`src/rtl/fifo_rd_streamer.sv`:
```
// Read-side consumer for the async FIFO: issues reads, absorbs the one-cycle read latency in a
// 2-entry prefetch buffer and streams words downstream as valid/ready bursts with a last flag.
module fifo_rd_streamer #(
  parameter int unsigned WIDTH     = 8,
  parameter int unsigned BURST_LEN = 4,
  parameter int unsigned CNT_W     = 16
) (
  input  logic             rd_clk,
  input  logic             rd_rst,
  input  logic             enable,
  input  logic             fifo_empty,
  output logic             fifo_rd_en,
  input  logic [WIDTH-1:0] fifo_rd_data,
  output logic             out_valid,
  input  logic             out_ready,
  output logic [WIDTH-1:0] out_data,
  output logic             out_last,
  output logic [CNT_W-1:0] word_count
);

  localparam int unsigned BeatW = (BURST_LEN > 1) ? $clog2(BURST_LEN) : 1;
  localparam logic [BeatW-1:0] BeatMax = BeatW'(BURST_LEN - 1);

  // Encoding equals the number of buffered words.
  typedef enum logic [1:0] {
    StEmpty = 2'd0,
    StOne   = 2'd1,
    StTwo   = 2'd2
  } buf_state_e;

  buf_state_e       state_q, state_d;
  logic             inflight_q, inflight_d;
  logic [WIDTH-1:0] head_q, head_d;
  logic [WIDTH-1:0] tail_q, tail_d;
  logic [BeatW-1:0] beat_q, beat_d;
  logic [CNT_W-1:0] cnt_q, cnt_d;

  logic       pop;
  logic       capture;
  logic [1:0] occ_after_pop;

  // State register
  always_ff @(posedge rd_clk) begin
    if (rd_rst) begin
      state_q    <= StEmpty;
      inflight_q <= 1'b0;
      head_q     <= '0;
      tail_q     <= '0;
      beat_q     <= '0;
      cnt_q      <= '0;
    end else begin
      state_q    <= state_d;
      inflight_q <= inflight_d;
      head_q     <= head_d;
      tail_q     <= tail_d;
      beat_q     <= beat_d;
      cnt_q      <= cnt_d;
    end
  end

  // Next-state logic
  always_comb begin
    state_d = state_q;
    head_d  = head_q;
    tail_d  = tail_q;
    unique case (state_q)
      StEmpty: begin
        if (capture) begin
          head_d  = fifo_rd_data;
          state_d = StOne;
        end
      end
      StOne: begin
        case ({capture, pop})
          2'b11: head_d = fifo_rd_data;
          2'b10: begin
            tail_d  = fifo_rd_data;
            state_d = StTwo;
          end
          2'b01: state_d = StEmpty;
          default: ;
        endcase
      end
      StTwo: begin
        if (pop) begin
          head_d = tail_q;
          if (capture) tail_d = fifo_rd_data;
          else state_d = StOne;
        end
      end
      default: state_d = StEmpty;
    endcase

    inflight_d = fifo_rd_en && !fifo_empty;
    beat_d     = beat_q;
    if (pop) beat_d = (beat_q == BeatMax) ? '0 : beat_q + BeatW'(1);
    cnt_d = cnt_q + CNT_W'(pop);
  end

  // Outputs
  always_comb begin
    out_valid     = !rd_rst && (state_q != StEmpty);
    pop           = out_valid && out_ready;
    capture       = inflight_q;
    // Occupancy after this cycle's pop; a read may issue only if a slot will be free.
    occ_after_pop = 2'(state_q) + 2'(inflight_q) - 2'(pop);
    fifo_rd_en    = !rd_rst && enable && !fifo_empty && (occ_after_pop < 2'd2);
    out_last      = out_valid && (beat_q == BeatMax);
    out_data      = head_q;
    word_count    = cnt_q;
  end

  overflow_a: assert property (@(posedge rd_clk) disable iff (rd_rst)
    !(capture && (state_q == StTwo) && !pop))
    else $error("prefetch buffer overflow");

endmodule

```
`config.mk`:
```
export PLATFORM = ihp-sg13g2
export DESIGN_NAME = fifo_rd_streamer
export DESIGN_NICKNAME = d
export VERILOG_FILES = /design/src/rtl/fifo_rd_streamer.sv
export SDC_FILE = /design/constraint.sdc
export NUM_CORES = 1
export LEC_CHECK = 0
export ABC_AREA = 1
export BUFFER_PORTS_ARGS = -buffer_cell sg13g2_buf_4
export CAP_MARGIN = 20
export CORE_UTILIZATION = 54
export DETAILED_ROUTE_END_ITERATION = 10
export PLACE_DENSITY_LB_ADDON = 0.15
export SYNTH_ARGS = -nofsm -noshare
export SYNTH_HDL_FRONTEND = slang
export SYNTH_SLANG_ARGS = --single-unit
```
`constraint.sdc`:
```
create_clock -name rd_clk -period 2.9 [get_ports rd_clk]
set_input_delay 0.87 -clock rd_clk [delete_from_list [all_inputs] [get_ports rd_clk]]
set_output_delay 0.87 -clock rd_clk [all_outputs]
set_load 0.03 [all_outputs]
```
==> key figures, run 1 <==
Outcome
  – Status: complete, no violations

Place
  – Placed Area: approximately 0.004 mm^2
  – Input/output buffers: 39
  – Detailed placement HPWL: between 3 and 4 mm
  – Global placer's final weighted congestion: between 0.4 and 0.5
  – Post-place setup slack: 239 ps
  – Placed cells: ~270

Cells and area
  – NumNets Final: 298
  – Synthesis-to-layout area growth: 31.5%
  – Final Util: about three quarters
  – Design area: roughly 0.0041 mm^2
  – # fillers: 247
  – Antenna cell count: 0
  – Fin cells: 286
  – Share of cells above drive strength 1: between 15 and 20%

Global route
  – Largest net degree at the start of global routing: 9
  – Vias in the first global route: ~1.5k
  – Grt total ovfl: 0
  – Tot GR Track Use: between 5 and 6%
  – Initial antenna violation count: 0
  – First-pass GRT wire length: slightly above 8 mm

Clocking
  – Clk pin slew, worst setup/hold paths: roughly 40 ps
  – Sink Count: 37
  – PostCTS Resize Cnt: 0
  – TritonCTS clock tree: built
  – Later-pin clock latency in the skew report: 210 ps
  – Hold Buf Count CTS: 0
  – Num CTS Buffers: 9
  – Post-CTS setup buffer count: 0
  – H-tree lvl count: 3
  – Root Buffer Master: buf_4
  – Max Root-Sink Buffers: 2

Routing
  – Total Wirelength: 4.98 mm
  – Vias: between 1k and 1.5k
  – DRT Pass-1 Iters: 4
  – Drt first-iter violations: 44
  – DRT antenna net count: 0
  – Drt via density: about 5.0
  – Routed WL per cell: about 17 um
  – Number of remaining DRC errors: 0

Critical path
  – Reg2reg path depth: 11
  – Slowest cell on the critical path: nor3_2
  – Crit path kind: input port to output port
  – Critical R2R Launch: state_q[1]
  – Crit path cell chain: buf_4 > inv_2 > nor3_2 > nand2_1 > a21oi_1 > xnor2_1 > nor3_1 > buf_4
  – Worst Setup End Kind: output port
  – WP data required: 2030 ps
  – Worst-path fanout max: 7
  – CP arrival: around 1800 ps
  – Critical path's largest stage delay: about 190 ps
  – Crit Reg-Reg Endpoint: word_count[15]
  – Crit path top cell by count: buf_4
  – CP startpoint kind: input port
  – Reg-to-reg slack, setup: 1000 ps

Yosys
  – Syn_area_per_cell: roughly 16 um^2
  – Top_reg_cell synth: dfrbpq_1
  – Flops & latches, synth: 37
  – Ys Warns: 1
  – Unique masters post-synth: 22
  – Seq/Total Area, Yosys: 57.7%
  – Cell area after synthesis: between 0.003 and 0.004 mm^2
  – Synth Instances: around 200

Floorplanning
  – Standard-cell rows: 19
  – Starting Density: between 50% and 60%
  – Tapcell Cnt: 0
  – Core ar.: roughly 0.0054 mm^2
  – Die Area: 0.0124 mm^2
  – Die Wd: around 110 um
  – Die Ht: 111 um
  – Io pins: 40

Timing
  – Fin crit period: 2680 ps
  – Final Max Tran Viols: 0
  – Layout Skew: ~4.0 ps
  – Max-slew headroom: around nine tenths
  – Max Freq: about 370 MHz
  – Final setup margin: 223 ps
  – Max-fanout violation count: 0
  – Final setup viols: 0
  – Final Hold Viols: 0
  – Final period utilization: between 90% and 100%
  – Setup TNS: 0 ps
  – RSZ-0062 raised after global routing: no
  – Worst Tran Pin Value: between 200 and 300 ps
  – WHS: just under 300 ps

Power
  – Leak Pwr: roughly 110 nW
  – Maximum vdd drop: approximately 1900 uV
  – Pwr/cell area: approximately 260 mW/mm^2
  – Power Total: between 1 and 1.5 mW

Hold path
  – Hold_sp: beat_q[1]
  – Hold Path Stages: 1
  – Hold crit path type: register to register
  – Hold Crit Endpoint: beat_q[1]

Job
  – MaxCap Viol Count: 0
-- per-layer routing --
layer | GRT usage (%) | wire [um] | vias to the layer above
Metal5 | 0 | 0 | -
Metal4 | 0 | 46 | 0
Metal3 | 9.35 | 2120 | 13
Metal2 | 15.1 | 2810 | 588
Metal1 | - | - | 821
-- worst max-delay path, delay by kind of cell --
kind	cells	cell delay, ps
AND/OR/NAND/NOR	3	460
buffers and inverters	3	240
AO/OA/AOI/OAI	1	140
XOR/XNOR	1	100
-- how the worst max path moves through the flow --
stage | startpoint | end | slack (ps) | cells past startpoint
floorplan | out_ready | fifo_rd_en | 310 | 6
finish | out_ready | fifo_rd_en | 220 | 8
global placement | out_ready | fifo_rd_en | 270 | 8
CTS | out_ready | fifo_rd_en | 230 | 8
detailed placement | out_ready | fifo_rd_en | 240 | 8
global route | out_ready | fifo_rd_en | 150 | 8
-- final cells by class --
type / instances / area (um^2) / share of cell area, %
clock buffer: 9 / 131 / 3.16
timing repair buffer: 49 / 639 / 15.5
inverter: 28 / 154 / 3.74
tie: 37 / 269 / 6.51
multi-input combinational: 123 / 1110 / 26.8
clock inverter: 3 / 16.3 / 0.396
sequential: 37 / 1810 / 43.9
-- cells in the final DEF (no fill, tap or decap) --
master / instances
nor3_2: 4
nand4_1: 2
nand2_2: 1
and3_1: 1
o21ai_1: 21
inv_2: 1
a221oi_1: 1
nand2_1: 10
nor2_1: 30
buf_1: 10
nand2b_2: 1
a21oi_1: 27
nor2b_1: 2
nor3_1: 17
tiehi: 37
nand3_1: 2
nor2b_2: 1
dfrbpq_1: 37
nand3b_1: 1
xnor2_1: 1
buf_4: 48
inv_1: 30
nor2_2: 1
-- report_power, final --
| part | internal (mW) | switching, mW |
|---|---|---|
| clock | 0.117 | 0.109 |
| combinational | 0.0457 | 0.0699 |
| sequential | 0.734 | 0.0122 |
| total | 0.896 | 0.191 |
-- state kept, by name (all words and copies together) (netlist names) --
name	flops
out_data	8
beat_q	2
tail_q	8
word_count	16
state_q	2
capture	1
-- synthesized netlist by cell type (2+ instances only) --
cell type   n  area share [%]
inv_1      27             4.7
nor3_1     17             4.9
nand3_1     2            0.58
nand4_1     2            0.69
o21ai_1    21             6.1
nor2b_1     2            0.58
buf_1       8             1.8
nor2_1     30             6.9
nand2_1    10             2.3
dfrbpq_1   37              58
nor3_2      4             2.1
a21oi_1    27             7.8
-- cell families after synthesis --
| group | count (synthesis) | synth area share (%) |
|---|---|---|
| other cells | 1 | 0.231 |
| xor+xnor | 1 | 0.462 |
| simple gates | 73 | 20.5 |
| flops | 37 | 57.7 |
| buf+inv | 36 | 6.76 |
| compound gates | 49 | 14.3 |
(Power assumes the default switching activity.)
==> run 2: changes to the inputs <==
--- a/config.mk
+++ b/config.mk
@@ -10,6 +10,7 @@
 export CAP_MARGIN = 20
 export CORE_UTILIZATION = 54
 export DETAILED_ROUTE_END_ITERATION = 10
+export HOLD_SLACK_MARGIN = 0.1
 export PLACE_DENSITY_LB_ADDON = 0.15
 export SYNTH_ARGS = -nofsm -noshare
 export SYNTH_HDL_FRONTEND = slang
==> constraint.sdc (replaced) <==
create_clock -name rd_clk -period 2.9 [get_ports rd_clk]
set_input_delay 0.29 -clock rd_clk [delete_from_list [all_inputs] [get_ports rd_clk]]
set_output_delay 0.29 -clock rd_clk [all_outputs]
set_load 0.03 [all_outputs]
==> run 2 against run 1 <==
  * First-iteration DRC count grew 36%
  * Hold slack lost 94 ps
  * Clock power grew 4%
  * Clock-buffer cell count is the same
  * Die area is the same
  * Final cell count grew 0.35%
  * Clock skew shrank 0.87 ps
  * Critical path type is now register to register
==> key figures, run 2 (same netlist as run 1, synthesis figures left out) <==
Place
  – Detailed placement HPWL: 4.01 mm (was 3.98 mm)
  – Global placer's final weighted congestion: 0.480 (was 0.488)
  – Placed cells: 275 (was 274)
  – Input/output buffers: 39 (unchanged)

Cells and area
  – Synthesis-to-layout area growth: 31.7% (was 31.5%)
  – Share of cells above drive strength 1: 19.9% (about the same)
  – Commonest non-fill, non-tap cell in the layout: buf_4 (unchanged)
  – Max reg flops: 16 (unchanged)
  – Final Util: 75.9% (was 75.8%)
  – Fin cells: 287 (was 286)
  – # fillers: 245 (was 247)
  – Antenna cell count: 0 (unchanged)
  – Most frequent cells in the layout: buf_4 (48), dfrbpq_1 (37), tiehi (37) (unchanged)
  – NumNets Final: 299 (was 298)

Critical path
  – Worst Setup End Kind: register (was output port)
  – Critical path's largest stage delay: 220 ps (was 190 ps)
  – Worst path top cell family by delay: simple AND/OR/NAND/NOR gates (unchanged)
  – Crit path top cell by count: nor3_2 (was buf_4)
  – Crit path cell chain: nor2_2 > nor3_2 > nand4_1 > nor3_2 > nand4_1 > nor3_2 > nand3_1 > nor3_2 > nand2_2 > nand2b_2 > nor2b_2 (was buf_4 > inv_2 > nor3_2 > nand2_1 > a21oi_1 > xnor2_1 > nor3_1 > buf_4)
  – CP arrival: 1950 ps (was 1810 ps)
  – Slowest cell on the critical path: dfrbpq_1 (was nor3_2)
  – CP startpoint kind: register (was input port)
  – Worst-path fanout max: 7 (unchanged)
  – WP data required: 3000 ps (was 2030 ps)
  – WP buf/inv: 0 (was 3)
  – Crit path kind: register to register (was input port to output port)

Job
  – MaxCap Viol Count: 0 (unchanged)

Timing
  – Setup TNS: 0 ps (unchanged)
  – Max-fanout violation count: 0 (unchanged)
  – Final Hold Viols: 0 (unchanged)
  – Max Freq: 542 MHz (was 374 MHz)
  – Layout Skew: 3.10 ps (was 3.97 ps)
  – Max-slew headroom: 90.3% (was 89.8%)
  – Final period utilization: 63.6% (was 92.3%)
  – RSZ-0062 raised after global routing: no (unchanged)
  – Worst Tran Pin Value: 244 ps (was 256 ps)
  – Final setup viols: 0 (unchanged)
  – Fin crit period: 1850 ps (was 2680 ps)
  – Final Max Tran Viols: 0 (unchanged)

Floorplanning
  – Tapcell Cnt: 0 (unchanged)
  – Io pins: 40 (unchanged)
  – Standard-cell rows: 19 (unchanged)
  – Die Wd: 111 um (unchanged)
  – Starting Density: 57.6% (unchanged)
  – Core ar.: 0.00545 mm^2 (unchanged)
  – Die Area: 0.0124 mm^2 (unchanged)
  – Die Ht: 111 um (unchanged)

Outcome
  – Status: complete, no violations (unchanged)

Clocking
  – Num CTS Buffers: 9 (unchanged)
  – Sink Count: 37 (unchanged)
  – Later-pin clock latency in the skew report: 220 ps (was 210 ps)
  – PostCTS Resize Cnt: 0 (unchanged)
  – Clk pin slew, worst setup/hold paths: 40 ps (about the same)
  – Max Root-Sink Buffers: 2 (unchanged)
  – Hold Buf Count CTS: 0 (unchanged)
  – Post-CTS setup buffer count: 0 (unchanged)
  – H-tree lvl count: 3 (unchanged)
  – TritonCTS clock tree: built (unchanged)
  – Root Buffer Master: buf_4 (unchanged)

Routing
  – DRT Pass-1 Iters: 4 (unchanged)
  – Drt first-iter violations: 60 (was 44)
  – Vias: 1,486 (was 1,422)
  – Routed WL per cell: 17.9 um (was 17.4 um)
  – Drt via density: 5.18 (was 4.97)
  – Number of remaining DRC errors: 0 (unchanged)
  – Total Wirelength: 5.14 mm (was 4.98 mm)
  – DRT antenna net count: 0 (unchanged)

Global route
  – Tot GR Track Use: 6.21% (was 5.93%)
  – Vias in the first global route: 1,473 (was 1,453)
  – First-pass GRT wire length: 8.47 mm (was 8.24 mm)
  – Initial antenna violation count: 0 (unchanged)
  – Largest net degree at the start of global routing: 9 (unchanged)
  – Grt total ovfl: 0 (unchanged)

Power
  – Leak Pwr: 105 nW (was 107 nW)
  – Pwr/cell area: 265 mW/mm^2 (was 263 mW/mm^2)
  – Maximum vdd drop: 1610 uV (was 1910 uV)

Hold path
  – Hold crit path type: input port to register (was register to register)
-- run 2: cell types whose count changed in the layout (fill, tap and decap cells not counted), sizes merged --
| cell | delta |
|---|---|
| buf | +1 |
-- run 2: layer usage --
metal | vias to the layer above | wire [um] | global-route usage [%]
Metal4 | 0 | 111 | 0
Metal5 | - | 0 | 0
Metal1 | 817 | - | -
Metal3 | 21 | 2190 | 9.32
Metal2 | 648 | 2840 | 16.4
-- run 2: worst register-to-register path, delay by kind of cell, from the launching register on --
kind	cells	stage delay, ps
and+or+nand+nor	11	1530
DFF	1	220
-- run 2: worst paths after layout --
path	slack [ps]	cells past startpoint	from	endpoint
max reg2reg	1050	11	state_q[1]	word_count[15]
min	200	2	fifo_empty	capture
max	1050	11	state_q[1]	word_count[15]
min reg2reg	320	1	beat_q[1]	beat_q[1]
-- run 2: report_power, final --
part	switching (mW)	internal (mW)
sequential	0.0132	0.733
combinational	0.0698	0.0459
clock	0.117	0.117
total	0.200	0.896
-- run 2: final cells by class --
class	instances	area, um^2	share of cell area, %
clock inverters	3	16.3	0.395
flip-flops and latches	37	1810	43.8
clock buffers	9	131	3.16
repair buffers	50	646	15.6
multi-input cells	123	1110	26.8
tie cells	37	269	6.49
inverters	28	154	3.73
-- run 2: per-stage QoR --
step / total power, mW / hold slack, ps / worst slack [ps] / cell area, um^2
finish: 1.10 / 202 / 1050 / 4140
floorplan: 0.823 / 261 / 1190 / 3400
global placement: 0.867 / 283 / 983 / 3990
global route: 1.14 / 181 / 828 / 4140
CTS: 1.10 / 197 / 1060 / 4140
detailed placement: 0.869 / 296 / 919 / 3990
